[config.mk]
export PLATFORM = asap7
export DESIGN_NAME = pipe_hazard_ctrl
export DESIGN_NICKNAME = d
export VERILOG_FILES = /design/src/rtl/pipe_pkg.sv /design/src/rtl/md_busy_timer.sv /design/src/rtl/pipe_hazard_ctrl.sv
export SDC_FILE = /design/constraint.sdc
export NUM_CORES = 1
export LEC_CHECK = 0
export BUFFER_PORTS_ARGS = -buffer_cell BUFx2_ASAP7_75t_R
export CORE_MARGIN = 1.5
export CORE_UTILIZATION = 48
export CORNER = BC
export DETAILED_ROUTE_END_ITERATION = 6
export MAX_ROUTING_LAYER = M5
export PLACE_DENSITY = 0.81
export SYNTH_ARGS = -nofsm -noshare
export SYNTH_HDL_FRONTEND = slang
export SYNTH_SLANG_ARGS = --single-unit
[constraint.sdc]
# times in ps, capacitances in fF
create_clock -name clk -period 230 [get_ports clk]
set_clock_uncertainty 20 [all_clocks]
set_input_delay 46 -clock clk [delete_from_list [all_inputs] [get_ports clk]]
set_output_delay 46 -clock clk [all_outputs]
set_load 2 [all_outputs]
[src/rtl/pipe_pkg.sv]
// Shared definitions for the pipeline hazard/sequencing controller and the
// consumers of its flush/bubble controls.
package pipe_pkg;

    // Mult/div occupancy FSM states
    typedef enum logic {
        IDLE = 1'b0,
        BUSY = 1'b1
    } md_state_t;

    // Architectural zero register: writes are discarded, so it never carries a dependency
    localparam logic [4:0]  REG_ZERO = 5'd0;

    // Instruction word loaded by IF/ID on flush and by ID/EX on bubble
    localparam logic [31:0] NOP      = 32'h0000_0000;

    // Width of the mult/div occupancy down-counter (covers MD_CYCLES up to 255)
    localparam int          MD_CNT_W = 8;

endpackage : pipe_pkg

[src/rtl/md_busy_timer.sv]
// Mult/div occupancy timer: IDLE/BUSY FSM with a down-counter.
// A start pulse in cycle c holds busy high for cycles c+1 .. c+MD_CYCLES.
module md_busy_timer
    import pipe_pkg::*;
#(
    parameter int MD_CYCLES = 32
) (
    input  logic clk,
    input  logic rst,
    input  logic start,
    output logic busy
);

    md_state_t             r_state;
    logic [MD_CNT_W-1:0]   r_cnt;

    localparam logic [MD_CNT_W-1:0] LOAD_VAL = MD_CNT_W'(MD_CYCLES - 1);

    // FSM and counter: load on start, count down while BUSY, return to IDLE when the count reaches 0
    always_ff @(posedge clk or posedge rst) begin
        if (rst) begin
            r_state <= IDLE;
            r_cnt   <= '0;
        end else begin
            case (r_state)
                IDLE: begin
                    if (start) begin
                        r_state <= BUSY;
                        r_cnt   <= LOAD_VAL;
                    end
                end
                BUSY: begin
                    if (r_cnt == '0) begin
                        r_state <= IDLE;
                    end else begin
                        r_cnt <= r_cnt - 1'b1;
                    end
                end
                default: begin
                    r_state <= IDLE;
                    r_cnt   <= '0;
                end
            endcase
        end
    end

    assign busy = (r_state == BUSY);

endmodule : md_busy_timer

[src/rtl/pipe_hazard_ctrl.sv]
// Hazard and sequencing controller for the 5-stage pipeline. Owns the PC and
// IF/ID write enables, the IF/ID flush and the ID/EX bubble insert, and
// launches/tracks the multi-cycle mult/div unit.
module pipe_hazard_ctrl
    import pipe_pkg::*;
#(
    parameter int MD_CYCLES = 32,
    parameter int CNT_W     = 16
) (
    input  logic             clk,
    input  logic             rst,
    input  logic [4:0]       id_rs,
    input  logic [4:0]       id_rt,
    input  logic             id_use_rs,
    input  logic             id_use_rt,
    input  logic [4:0]       ex_rd,
    input  logic             ex_memread,
    input  logic             id_muldiv,
    input  logic             id_hilo,
    input  logic             br_taken,
    output logic             pc_we,
    output logic             ifid_we,
    output logic             ifid_flush,
    output logic             idex_bubble,
    output logic             md_start,
    output logic             md_busy,
    output logic [CNT_W-1:0] stall_cnt
);

    logic             w_lu;
    logic             w_md_hz;
    logic             w_stall;
    logic             w_md_busy;
    logic [CNT_W-1:0] r_stall_cnt;

    // Increment that sticks at all-ones instead of wrapping
    function automatic logic [CNT_W-1:0] sat_inc(input logic [CNT_W-1:0] v);
        return (v == {CNT_W{1'b1}}) ? v : v + 1'b1;
    endfunction

    md_busy_timer #(
        .MD_CYCLES (MD_CYCLES)
    ) u_md_timer (
        .clk   (clk),
        .rst   (rst),
        .start (md_start),
        .busy  (w_md_busy)
    );

    // Hazard detection and stall/flush/bubble steering; stall takes priority over a taken branch
    always_comb begin
        w_lu = ex_memread && (ex_rd != REG_ZERO) &&
               ((id_use_rs && (id_rs == ex_rd)) || (id_use_rt && (id_rt == ex_rd)));
        w_md_hz = w_md_busy && (id_muldiv || id_hilo);
        w_stall = w_lu || w_md_hz;

        pc_we       = 1'b1;
        ifid_we     = 1'b1;
        ifid_flush  = 1'b0;
        idex_bubble = 1'b0;
        md_start    = 1'b0;

        if (w_stall) begin
            pc_we       = 1'b0;
            ifid_we     = 1'b0;
            idex_bubble = 1'b1;
        end else begin
            ifid_flush = br_taken;
            md_start   = id_muldiv;
        end
    end

    // Saturating count of cycles spent stalled
    always_ff @(posedge clk or posedge rst) begin
        if (rst) begin
            r_stall_cnt <= '0;
        end else if (w_stall) begin
            r_stall_cnt <= sat_inc(r_stall_cnt);
        end
    end

    assign md_busy   = w_md_busy;
    assign stall_cnt = r_stall_cnt;

endmodule : pipe_hazard_ctrl

# Yosys cells after proc, flatten, opt, wreduce, memory -nomap -nowiden
# Index checks and enable logic that the tools add are counted.
[totals] reg_bits=25 out_inout_bits=22 wordCells=34
[op_classes] add_sub_neg=2 n_eq_ne=5 n_mux=10 bitwise_logic=2 n_reduce_logical=12
[ops] cell="$add 16x1->16 const B" n=1
[ops] cell="$eq 16x16->1 const B" n=1
[ops] cell="$mux 8" n=2
[ops] cell="$pmux 8 s2" n=1
[ops] cell="$eq 5x5->1" n=2
[ops] cell="$logic_not 8->1" n=1
[ops] cell="$sub 8x1->8 const B" n=1
[ops] cell="$mux 1" n=6
[ops] cell="$logic_and 1x1->1" n=5
[ops] cell="$reduce_bool 5->1" n=1
[ops] cell="$ne 2x2->1 const B" n=2
[ops] cell="$reduce_and 2->1" n=2
[ops] cell="$logic_or 1x1->1" n=3
[ops] cell="$not 1->1" n=2
[ops] cell="$pmux 1 s2" n=1

# Longest topological paths before layout
# Gate-level depths: netlist (run 1).
[logic_depth] ltp_word=8 mapped_depth=8

# Modules after synthesis
# Synthesis (run 1) repeated with hierarchy kept, for this count alone.
[unflattened] hier_cells=162 hier_area_um2=23.838
[by_module_without_submodules] mod="pipe_hazard_ctrl" n_inst=1 cells_each=104 area_per_inst_um2=15.222 seq_area_each_um2=6.065
[by_module_without_submodules] mod="md_busy_timer" n_inst=1 cells_each=58 area_per_inst_um2=8.617 seq_area_each_um2=3.412

# Worst setup path after synthesis (run 1)
# OpenSTA, ideal clock, no wires.
[synth_path] path_type="flip-flop to flip-flop" start="register r_stall_cnt[1], in the netlist stall_cnt[1]" end="register r_stall_cnt[2], in the netlist stall_cnt[2]" setup_time_ps=15.3 arrival_ps=212.7 t_required_ps=194.7 path_slack_ps=-18.0 path_stages_with_launch=9 n_path_buf=2 period_less_slack_ps=248.0 path_cell_list="DFFASRHQNx1 OR5x1 OR3x1 BUFx6f OA31x2 OAI21x1 BUFx6f OR3x2 XNOR2x1"
[synth_between] elab_chain_len=3 elab_cells_between_ends=4 cone_classes="add/sub: 1; eq/ne: 1; bitwise: 1; reduce/logical: 1"
[synth_lines] item="start: declaration" line="pipe_hazard_ctrl.sv:34" source="logic [CNT_W-1:0] r_stall_cnt;"
[synth_lines] item="start signal: assignment" line="pipe_hazard_ctrl.sv:78" source="r_stall_cnt <= sat_inc(r_stall_cnt);"
[synth_lines] item="parallel branches: the longest is 3 deep, another holds $add 16x1->16"
# Several ways; the timed one is not identified.
# A chain may end at the register's enable or synchronous reset.

# Final worst setup path (run 1)
[layout_path] start="input ex_rd[3]" end="output ifid_flush"
[layout_between] elab_chain_len=6 elab_cells_between_ends=10 cone_classes="eq/ne: 2; mux: 1; reduce/logical: 7"
[layout_lines] item="start: declaration" line="pipe_hazard_ctrl.sv:16" source="input logic [4:0] ex_rd,"
[layout_lines] item="$eq 5x5->1" line="pipe_hazard_ctrl.sv:53" source="((id_use_rs && (id_rs == ex_rd)) || (id_use_rt && (id_rt == ex_rd)));"
[layout_lines] item="$logic_and 1x1->1" line="pipe_hazard_ctrl.sv:53"
[layout_lines] item="$logic_or 1x1->1" line="pipe_hazard_ctrl.sv:53"
[layout_lines] item="$logic_and 1x1->1 *" line="pipe_hazard_ctrl.sv:52" source="w_lu = ex_memread && (ex_rd != REG_ZERO) &&"
[layout_lines] item="$logic_or 1x1->1 *" line="pipe_hazard_ctrl.sv:55" source="w_stall = w_lu || w_md_hz;"
[layout_lines] item="$mux 1 *" line="pipe_hazard_ctrl.sv:63" source="if (w_stall) begin"
[layout_lines] item="end: declaration" line="pipe_hazard_ctrl.sv:23" source="output logic ifid_flush,"
# Mark *: on every way between the ends. The rest lies on a longest branch, timed or not.

==> impl.org, run 1 <==
** Status
- Run status :: finished, violations left
- Failing checks :: negative setup slack

** Synth
- By count the netlist is led by 26 x INVx1_ASAP7_75t_R, 25 x DFFASRHQNx1_ASAP7_75t_R, 16 x XNOR2x2_ASAP7_75t_R.
- Counting distinct cell types in the post-synthesis netlist gives 32.
- Most numerous cell in the Yosys netlist :: INVx1_ASAP7_75t_R
- Of the post-synthesis cell area, the dominant cell type holds 0.432.
- Synthesis warning total :: 1
- Number of instances in the synthesized netlist :: between 100 and 150
- Synth top area cells :: DFFASRHQNx1_ASAP7_75t_R 43%, XNOR2x2_ASAP7_75t_R 12%, INVx1_ASAP7_75t_R 5.2%
- Syn_area_per_cell :: ~0.15 sq um
- In this run, synthesis produced a sequential element count of 25.
- Async SR Flop Fraction :: 1.00
- Cell type with the highest aggregate area in the netlist :: DFFASRHQNx1_ASAP7_75t_R
- For this run, the leading register cell type out of synthesis is DFFASRHQNx1_ASAP7_75t_R.
- For this run, the register share of the synthesized area comes to 0.432.
- Post-synthesis cell area :: between 20 and 25 sq um

** Worst setup path
- Critical path buffers and inverters :: 2
- For flop-to-flop paths, the worst setup slack is -0.7 ps.
- CP required :: between 150 and 200 ps
- CP most frequent cell :: AND2x2_ASAP7_75t_R
- Delay-heaviest family, CP :: compound AO/OA/AOI/OAI gates
- Highest-delay cell along the critical path :: AO32x2_ASAP7_75t_R
- STA puts the critical path data arrival time at between 150 and 200 ps.
- Critical Path Sink Type :: output port
- The critical path goes through BUFx12f -> XNOR2x2 -> AND2x2 -> AO32x2 -> AOI21x1 -> AND2x2 -> BUFx3.
- The worst register-to-register path begins at stall_cnt[0].
- The endpoint identified for the worst register-to-register timing path is stall_cnt[11].
- The critical path is of the in -> out type.
- Largest fanout on the critical path :: 5
- Max stage delay on crit path :: ~28 ps
- Worst Setup Start Kind :: primary input
- Counting cells, the worst reg-to-reg path comes to 7.

** STA
- Setup repair after global routing could not meet its margin everywhere.
- Top achievable clock speed :: roughly 4.2 GHz
- Count of endpoints failing hold in the final timing report :: 0
- The worst path in the final design needs a cycle of about 240 ps, including I/O delays and setup.
- The final max-slew violation count came to 0.
- Setup TNS :: -25.0 ps
- For the pin with the worst max-slew slack, the measured transition is approximately 59 ps.
- Final count of negative-setup-slack endpoints :: 5
- Final Worst Setup Slack :: -6.59 ps
- Final critical-path share of the clock period :: 1.03
- Measured against its own limit, the worst slew margin works out to 0.817.

** Place
- Before CTS, the worst setup slack after placement is -24.6 ps.
- Final Wtd Congestion :: ~0.57
- Once placement finished, the instance area stood at around 30 sq um.
- Input and output buffers added on the ports amount to between 40 and 50.
- Number of placed instances, taps included :: about 290
- Final HPWL from detailed placement :: 360 um

** Routing
- Dividing the detail-routed via count by the number of cells gives between 5 and 6.
- Detailed routing placed a total of around 240 um of wire on M3.
- Total length of routed wires :: 467 um
- Antenna-violating nets left :: 0
- In the routed design, unresolved DRC markers number 0.
- The routed design uses roughly 30 um of M4 wire.
- DRT iter0 DRCs :: 37
- DRT Pass-1 Iters :: 2
- Average wire per standard cell :: between 1.5 and 2 um
- The detailed router placed 1699 vias in this run.
- In the final routing, the length of wire on M2 measures approximately 150 um.

** Pwr
- Sw frac :: 0.363
- The internal portion of the total power is roughly 540 uW.
- Of the total power, combinational logic draws 0.600.
- Dividing total power by cell area gives a power density of ~27000 mW/mm^2.
- Summed over all cells, the static leakage comes to 0.0194 uW.
- Clock network fraction of design power :: 0.087
- Maximum vdd ir drop :: just under 5 mV
- The analysis attributes to net switching a power of between 300 and 400 uW.
- Of the total power, registers draw 0.313.

** Layout
- Number of cells in the finished layout apart from fillers :: 299
- Net count reported at finish :: 275
- Of the cells placed in the final design, the portion with a size suffix greater than 1 is 0.514.
- Final design area excluding fillers :: roughly 32 sq um
- Area growth syn-to-layout :: 43.8%
- Diode count :: 0

** Global routing
- The total overflow left after global routing is 0.
- For this run, the total global-route usage over all layers was measured as 0.0792.
- Entering global routing, the biggest net connects 26 pins.
- Number of global-route vias before repair :: ~1700
- The first global-routing pass estimated 770 um of wire.

** Clock tree
- Max Buffers Root-to-Sink :: 2
- Number of levels in the clock H-tree :: 1
- Clock tree from TritonCTS :: done
- Clock insertion delay at the later pin of the skew report :: 38 ps
- Post-cts hold buffer count :: 0
- Clock tree synthesis inserted a total of 3 buffers.
- Clock tree synthesis found a total of 25 sinks.
- The cell sitting at the root of the clock tree is a BUFx2_ASAP7_75t_R.
- After clock tree synthesis, the clock-pin slew on the worst setup and hold paths is about 33 ps.

** Floorplanning
- The die covers about 95 sq um.
- From bottom edge to top edge, the die measures 9.76 um.
- Die width :: between 9 and 10 um
- Initial Util :: 0.506
- Number of rows in the core area :: 24
- The total area inside the core boundary comes to about 43 sq um.
- In this run the count of I/O pins placed on the die edge is 45.

** Flow run
- Max cap viols :: 0

** Worst hold path
- Class of the worst hold path :: in -> async
[per-layer routing]
layer  vias to the layer above  part of all wire  global-route usage
M5                           0             0.092              0.0364
M6                           0                 0                   -
M3                         101              0.52               0.127
M4                          40             0.064              0.0126
M2                         894              0.32               0.120
M1                         664                 -                   -
M7                           -                 0                   -
[repair_timing]
action | CTS | global route
endpoints found under the setup margin | 9 | 9
gates cloned | 1 | 0
gates resized for setup | 18 | 12
setup buffers | 5 | 2
pin swaps | 11 | 13
[power by group through the flow]
stage          sequential, uW  clock (uW)  combinational [uW]
2_1_floorplan             287           0                 305
3_3_place_gp              269           0                 469
3_5_place_dp              269           0                 475
4_1_cts                   265        75.5                 497
5_1_grt                   268        78.9                 532
6_report                  265        73.9                 509
[cells in the final DEF (no fill, tap or decap), drive strengths merged]
master and instances:
BUF 82, INV 29, DFFASRHQN 25, TIEHI 25, XNOR2 21, OR3 13, AND2 10, OAI21 6
OR5 5, AND4 4, OR2 4, AOI21 4, AO21 4, OR4 4, OA211 3, OA21 3
AND3 2, AO32 1, AOI211 1, XOR2 1, AOI22 1, AO22 1, OA31 1, NAND2 1
[logic make-up (layout without fill, tap and decap cells)]
logic type	Yosys count	after routing	share of synthesized area
xor+xnor	22	22	0.164
buf+inv	32	111	0.0784
other cells	1	25	0.00199
simple gates	43	43	0.193
compound gates	24	25	0.130
flops	25	25	0.432
[per-stage QoR]
step	hold slack, ps	utilization	power (uW)
2_1_floorplan	17.7	-	592
3_3_place_gp	18.7	0.685	737
3_5_place_dp	19.1	0.685	744
4_1_cts	5.19	0.714	837
5_1_grt	3.87	0.727	879
6_report	3.91	0.727	847
[sequential cells by signal, summed over array words and instances, names as in the netlist]
name / flops
u_md_timer.r_cnt: 8
u_md_timer.busy: 1
stall_cnt: 16
[worst min-delay path, stage by stage]
cell,delay (ps)
BUFx2_ASAP7_75t_R,10
INVx1_ASAP7_75t_R,5
BUFx3_ASAP7_75t_R,27
[layout make-up]
cell class                 instances  area, sq um
multi-input combinational         90         10.9
tap                               48         1.40
clock buffer                       3        0.219
tie                               25         1.09
sequential                        25         9.48
clock inverter                     1       0.0875
fill                             193         11.8
timing repair buffer              79         7.07
inverter                          28         1.27
[how the worst max path moves through the flow]
stage            startpoint            end  slack [ps]  depth (start not counted)
2_1_floorplan  stall_cnt[1]   stall_cnt[2]         -18                          8
3_3_place_gp       ex_rd[2]  stall_cnt[11]         -22                          8
3_5_place_dp       ex_rd[2]  stall_cnt[11]         -25                          8
4_1_cts            ex_rd[3]     ifid_flush          -4                          7
5_1_grt            ex_rd[3]     ifid_flush         -12                          7
6_report           ex_rd[3]     ifid_flush          -7                          7
Power figures use the tool's default switching activity.
==> inputs of run 2 (changes only) <==
Settings changed: TNS_END_PERCENT from default to 1.
==> impl.org, run 2 (same netlist as run 1, synthesis figures left out) <==
** Pwr
- Clock network fraction of design power :: 0.088 (about the same)
- Switching power of the nets :: 306 uW (-0.49%)
- The maximum resistive drop on vdd came to 5.31 mV (+6.9%).
- Overall power of the completed layout :: 839 uW (-0.94%)
- Sw frac :: 0.365 (+0.00164)
- Fraction of power consumed by combinational cells :: 0.595 (-0.005)
- The total leakage power was 0.0190 uW (-2.4%).
- Pwr Density :: 27000 mW/mm^2 (+0.50%)
- The register share of total power was 0.317 (+0.004).
- Internal power of the cells :: 533 uW (-1.2%)

** Worst setup path
- Largest fanout on the critical path :: 6 (+1)
- The arrival time reported for the critical path endpoint came to 177 ps (+6 ps).
- Ordered cell list for the critical path :: BUFx12f -> XNOR2x2 -> AND4x1 -> AO32x2 -> AOI21x1 -> AND2x2 -> BUFx3
- The worst endpoint required time came to 164 ps (about the same).
- STA classifies the critical path startpoint as a primary input.
- The worst setup path is captured at an output port.
- The worst setup path is of the in -> out kind.
- The number of cells on the worst reg-to-reg path came to 8 (+1).
- Max stage delay on crit path :: 26 ps (-2 ps)
- The register-to-register path setup slack came to -11 ps (-10 ps).
- Capturing point of the worst reg2reg path :: stall_cnt[3]
- Highest-delay cell along the critical path :: AO32x2_ASAP7_75t_R
- Beginning of the worst register-to-register path :: stall_cnt[0]

** Routing
- Total length of routed wires :: 475 um (+1.7%)
- Antenna-violating nets left :: 0 (unchanged)
- The post-route DRC violation count is 0 (unchanged).
- Count of vias placed by the detailed router :: 1681 (-1.1%)
- The DRC violation total after the first TritonRoute iteration came to 21 (-43%).
- Vias/cell :: 5.70 (+0.28%)
- The iteration count of the initial detailed-routing pass was 2 (unchanged).
- Average wire per standard cell :: 1.61 um (+3.1%)

** Layout
- The flip-flop count of the largest register, all copies and words added was 16 (unchanged).
- In the layout the commonest cells are 36 x BUFx2_ASAP7_75t_R, 35 x BUFx3_ASAP7_75t_R, 26 x INVx1_ASAP7_75t_R.
- The final-stage net count was 271 (-1.5%).
- The final antenna diode count is 0 (unchanged).
- Most common library cell in the layout ignoring fill and taps :: BUFx2_ASAP7_75t_R
- Compared with the post-synthesis result, the final layout area differs by 41.7%.
- Fraction of layout instances using a drive strength above 1 :: 0.514 (about the same)
- The filler-free cell count of the finished design came to 295 (-1.3%).

** Place
- Number of buffer cells added on primary ports :: 44 (unchanged)
- Final HPWL from detailed placement :: 357 um (-1.0%)
- Final Wtd Congestion :: 0.565 (-1.2%)
- Number of placed instances, taps included :: 285 (-1.0%)
- The placement-stage worst setup slack came to -19.7 ps (+4.93 ps).

** STA
- Slew HR :: 0.823 (+0.00644)
- Final count of negative-setup-slack endpoints :: 17 (+12)
- The slew at the pin closest to its max-slew limit was 56.5 ps (-2.06 ps).
- Final Worst Setup Slack :: -12.9 ps (-6.27 ps)
- The final max-slew violation count is 0 (unchanged).
- Final critical-path share of the clock period :: 1.06 (+0.0273)
- Count of endpoints failing hold in the final timing report :: 0 (unchanged)
- Period minus WS final :: 243 ps (+6.27 ps)
- Top achievable clock speed :: 4.12 GHz (-2.6%)
- Setup repair after global routing could not meet its margin everywhere.

** Global routing
- Number of global-route vias before repair :: 1688 (-1.2%)
- First-pass GRT wire length :: 746 um (-3.1%)
- Maximum number of pins on one net before global-route repair :: 26 (unchanged)
- Overall fraction of global-route tracks in use :: 0.0781 (-0.00116)
- The global route total overflow was 0 (unchanged).

** Clock tree
- Sinks on the clock net :: 25 (unchanged)
- Clock insertion delay at the later pin of the skew report :: 38 ps (about the same)
- Number of buffers created by CTS :: 3 (unchanged)
- CTS placed an instance of BUFx2_ASAP7_75t_R at the clock tree root.
- Number of levels in the clock H-tree :: 1 (unchanged)
- The maximum count of clock buffers along a single path came to 2 (unchanged).
- Clock tree from TritonCTS :: done
- Register clock-pin slew on the reported worst setup and hold paths :: 33 ps (about the same)

** Floorplanning
- Initial Util :: 0.506 (unchanged)
- Die width :: 9.76 um (unchanged)
- Die H :: 9.76 um (unchanged)
- The core outline area came to 43.4 sq um (unchanged).
- Total die area :: 95.3 sq um (unchanged)
- Number of top-level pins :: 45 (unchanged)
- Number of rows in the core area :: 24 (unchanged)

** Worst hold path
- Class of the worst hold path :: in -> async

** Status
- The run finished, with violations left.
- Failing checks :: negative setup slack

** Flow run
- Max cap viols :: 0 (unchanged)
==> run 2: cell types whose count changed in the layout (fill, tap and decap cells not counted) <==
cell,previous run,this run
BUFx2_ASAP7_75t_R,32,36
AND3x2_ASAP7_75t_R,0,1
AND3x1_ASAP7_75t_R,2,1
BUFx4f_ASAP7_75t_R,2,1
OAI21x1_ASAP7_75t_R,6,5
BUFx3_ASAP7_75t_R,41,35
==> run 2: worst max path at each step <==
stage | cells past startpoint | start | to
floorplan | 8 | stall_cnt[1] | stall_cnt[2]
global placement | 7 | ex_rd[0] | md_start
detailed placement | 7 | ex_rd[3] | ifid_flush
CTS | 8 | stall_cnt[4] | stall_cnt[9]
global route | 7 | ex_rd[0] | ifid_flush
finish | 7 | ex_rd[0] | md_start
==> run 2: worst max-delay path: cells and delay by family <==
family          cells  cell delay, ps
compound gates      2              43
xor+xnor            1              20
buf+inv             2              23
simple gates        2              42
==> run 2: through the flow <==
step / setup TNS [ps] / utilization / instance area (sq um) / hold WS (ps)
after CTS: -86.3 / 0.706 / 30.6 / 4.15
after detailed placement: -202 / 0.679 / 29.5 / 21.0
after floorplan: -148 / - / 23.0 / 17.7
after global routing: -189 / 0.717 / 31.1 / 2.74
final: -109 / 0.717 / 31.1 / 4.06
after global placement: -184 / 0.679 / 29.5 / 18.8
==> run 2: area by class of cell <==
cell class / instances / area (sq um)
clock buffers: 3 / 0.219
clock inverters: 1 / 0.0875
fillers: 223 / 12.3
inverters: 28 / 1.27
multi-input cells: 89 / 10.8
flip-flops and latches: 25 / 9.48
well taps: 48 / 1.40
tie cells: 25 / 1.09
repair buffers: 76 / 6.72
==> run 2: metal layers <==
metal | global-route usage | vias up | wire [um]
M5 | 0.0421 | 0 | 46
M7 | - | - | 0
M2 | 0.109 | 891 | 146
M4 | 0.0151 | 38 | 34
M6 | - | 0 | 0
M1 | - | 655 | -
M3 | 0.127 | 97 | 248
==> run 2: what timing repair did <==
item / CTS / global route
cloned: 1 / 0
setup buffers: 3 / 3
endpoints found under the hold margin: 0 / 0
pin swaps: 17 / 12
endpoints found under the setup margin: 17 / 21
hold buffers: 0 / 0
gates resized for setup: 22 / 5
==> run 2: power by group through the flow <==
stage	clock network [uW]	registers (uW)	logic, uW
finish	74.2	266	500
CTS	75.1	265	488
global route	78.2	268	520
floorplan	0	287	302
detailed placement	0	270	462
global placement	0	269	457
==> inputs of run 3 (changes only) <==
Settings changed: SKIP_CTS_REPAIR_TIMING from default to 1.
==> impl.org, run 3 (same netlist as run 1, synthesis figures left out) <==
** Worst setup path
- The worst setup path is captured at an output port.
- The worst register-to-register path begins at stall_cnt[4].
- Worst Setup Start Kind :: primary input
- Largest fanout on the critical path :: 6 (unchanged)
- The worst endpoint required time was 164 ps (about the same).
- The worst setup path is of the in -> out kind.
- The arrival time reported for the critical path endpoint is 174 ps (-3 ps).
- Tracing the worst setup path back leads to its startpoint at id_rt[2].

** Clock tree
- The H-tree depth was 1 (unchanged).
- Clock tree synthesis selected as its root buffer the cell BUFx2_ASAP7_75t_R.
- The clock-pin slew on the worst setup and hold paths was 33 ps (about the same).
- Clock tree from TritonCTS :: done
- Clock insertion delay at the later pin of the skew report :: 38 ps (about the same)
- Sinks on the clock net :: 25 (unchanged)
- Number of buffers created by CTS :: 3 (unchanged)
- Max Buffers Root-to-Sink :: 2 (unchanged)

** STA
- Slew HR :: 0.818 (-0.00573)
- The slew at the pin closest to its max-slew limit was 58.4 ps (+1.83 ps).
- Setup TNS :: -105 ps (+4.33 ps)
- Period minus WS final :: 240 ps (-2.77 ps)
- Setup repair after global routing could not meet its margin everywhere.
- The post-route worst hold slack came to 3.49 ps (-0.578 ps).
- The final max-slew violation count is 0 (unchanged).
- Final count of negative-setup-slack endpoints :: 18 (+1)
- The number of hold violations in the final report was 0 (unchanged).
- The fmax is 4.17 GHz (+1.2%).
- The ratio of final minimum period to clock period is 1.04 (-0.0120).
- The worst setup slack after layout is -10.1 ps (+2.77 ps).

** Global routing
- Overall fraction of global-route tracks in use :: 0.0714 (-0.00669)
- The largest net degree at the start of global routing is 26 (unchanged).
- The wire length of the first global-routing pass is 697 um (-6.6%).
- The number of global-route vias before repair is 1644 (-2.6%).
- Global-route congestion overflow total :: 0 (unchanged)

** Floorplanning
- Total die area :: 95.3 sq um (unchanged)
- Die H :: 9.76 um (unchanged)
- Core area :: 43.4 sq um (unchanged)
- The initial standard-cell utilization of the core is 0.506 (unchanged).
- The total number of placement rows was 24 (unchanged).
- Die width :: 9.76 um (unchanged)
- The count of boundary I/O pins came to 45 (unchanged).

** Worst hold path
- Class of the worst hold path :: in -> async

** Layout
- Diode count :: 0 (unchanged)
- Leaving out fill and tap cells, the most frequent cell in the layout is BUFx3_ASAP7_75t_R.
- The flip-flop count of the largest register, all copies and words added is 16 (unchanged).
- The final-stage net count was 273 (+0.74%).
- Leaving out fill and tap cells, the most frequent cells in the layout are 39 x BUFx3_ASAP7_75t_R, 33 x BUFx2_ASAP7_75t_R, 26 x INVx1_ASAP7_75t_R.
- Fraction of layout instances using a drive strength above 1 :: 0.518 (+0.00390)
- Area growth syn-to-layout :: 42.3%
- The filler-free cell count of the finished design is 297 (+0.68%).

** Routing
- Total DRC errors in the routed layout :: 0 (unchanged)
- The count of vias placed by the detailed router is 1705 (+1.4%).
- The iteration count of the initial detailed-routing pass is 2 (unchanged).
- The number of antenna-violating nets in the routed design is 0 (unchanged).
- The average detailed-routed wire length per instance was 1.63 um (+1.0%).
- The via-per-instance ratio was 5.74 (+0.74%).
- The aggregate routed wire length is 483 um (+1.7%).
- DRT iter0 DRCs :: 24 (+14%)

** Pwr
- The register share of total power came to 0.316 (about the same).
- Leakage power total :: 0.0192 uW (+1.2%)
- The fraction of power consumed by combinational cells is 0.596 (about the same).
- The final total power is 841 uW (+0.16%).
- The portion of total power attributed to the clock network is 0.088 (about the same).
- The switching power came to 307 uW (+0.30%).
- The maximum resistive drop on vdd is 5.30 mV (-0.30%).
- The power density over cell area came to 26900 mW/mm^2 (-0.26%).
- Internal power of the cells :: 534 uW (about the same)
- The switching share of total power was 0.365 (+0.000535).

** Place
- The number of buffers added on ports was 44 (unchanged).
- The post-detailed-placement half-perimeter wirelength is 357 um (unchanged).
- Number of placed instances, taps included :: 285 (unchanged)
- The routability congestion estimate was 0.565 (unchanged).

** Status
- Run status :: finished, violations left
- Failing checks :: negative setup slack

** Flow run
- The number of maximum-capacitance constraint violations was 0 (unchanged).
==> run 3: per-stage QoR <==
stage               setup WS (ps)  area (sq um)  utilization
global route                -15.8          31.2        0.720
CTS                         -20.4          29.8        0.686
finish                      -10.1          31.2        0.720
global placement            -18.3          29.5        0.679
detailed placement          -19.7          29.5        0.679
floorplan                   -18.0          23.0            -
==> run 3: final timing paths <==
check | cells past startpoint | slack (ps) | to
worst max-delay path | 7 | -10 | md_start
worst min-delay path | 3 | 3 | u_md_timer.r_cnt[5]
worst max register to register | 8 | -10 | stall_cnt[9]
worst min register to register | 1 | 20 | u_md_timer.r_cnt[7]
max in group asynchronous | 3 | 168 | stall_cnt[14]
min in group clk | 1 | 20 | u_md_timer.r_cnt[7]
==> run 3: final cells by class <==
cell class	instances	area (sq um)
fill	227	12.2
multi-input combinational	89	10.8
sequential	25	9.48
timing repair buffer	78	6.91
tap	48	1.40
inverter	28	1.27
tie	25	1.09
clock buffer	3	0.219
clock inverter	1	0.0875
==> run 3: per-layer routing <==
metal | up-vias | GRT usage | wire length, um
M1 | 659 | - | -
M2 | 913 | 0.101 | 152
M3 | 95 | 0.113 | 254
M4 | 38 | 0.0189 | 37
M5 | 0 | 0.0343 | 37
M6 | 0 | - | 0
M7 | - | - | 0
==> run 3: worst max-delay path, cell delays in order <==
cell,delay (ps)
BUFx2_ASAP7_75t_R,11
XNOR2x2_ASAP7_75t_R,20
AND4x1_ASAP7_75t_R,22
AO32x2_ASAP7_75t_R,24
AOI21x1_ASAP7_75t_R,16
AND2x2_ASAP7_75t_R,21
BUFx3_ASAP7_75t_R,14
==> run 3: power groups by stage <==
stage / registers, uW / logic [uW] / clock network (uW)
2_1_floorplan: 287 / 302 / 0
3_3_place_gp: 269 / 457 / 0
3_5_place_dp: 270 / 462 / 0
4_1_cts: 265 / 464 / 75.1
5_1_grt: 269 / 521 / 78.2
6_report: 266 / 501 / 74.3
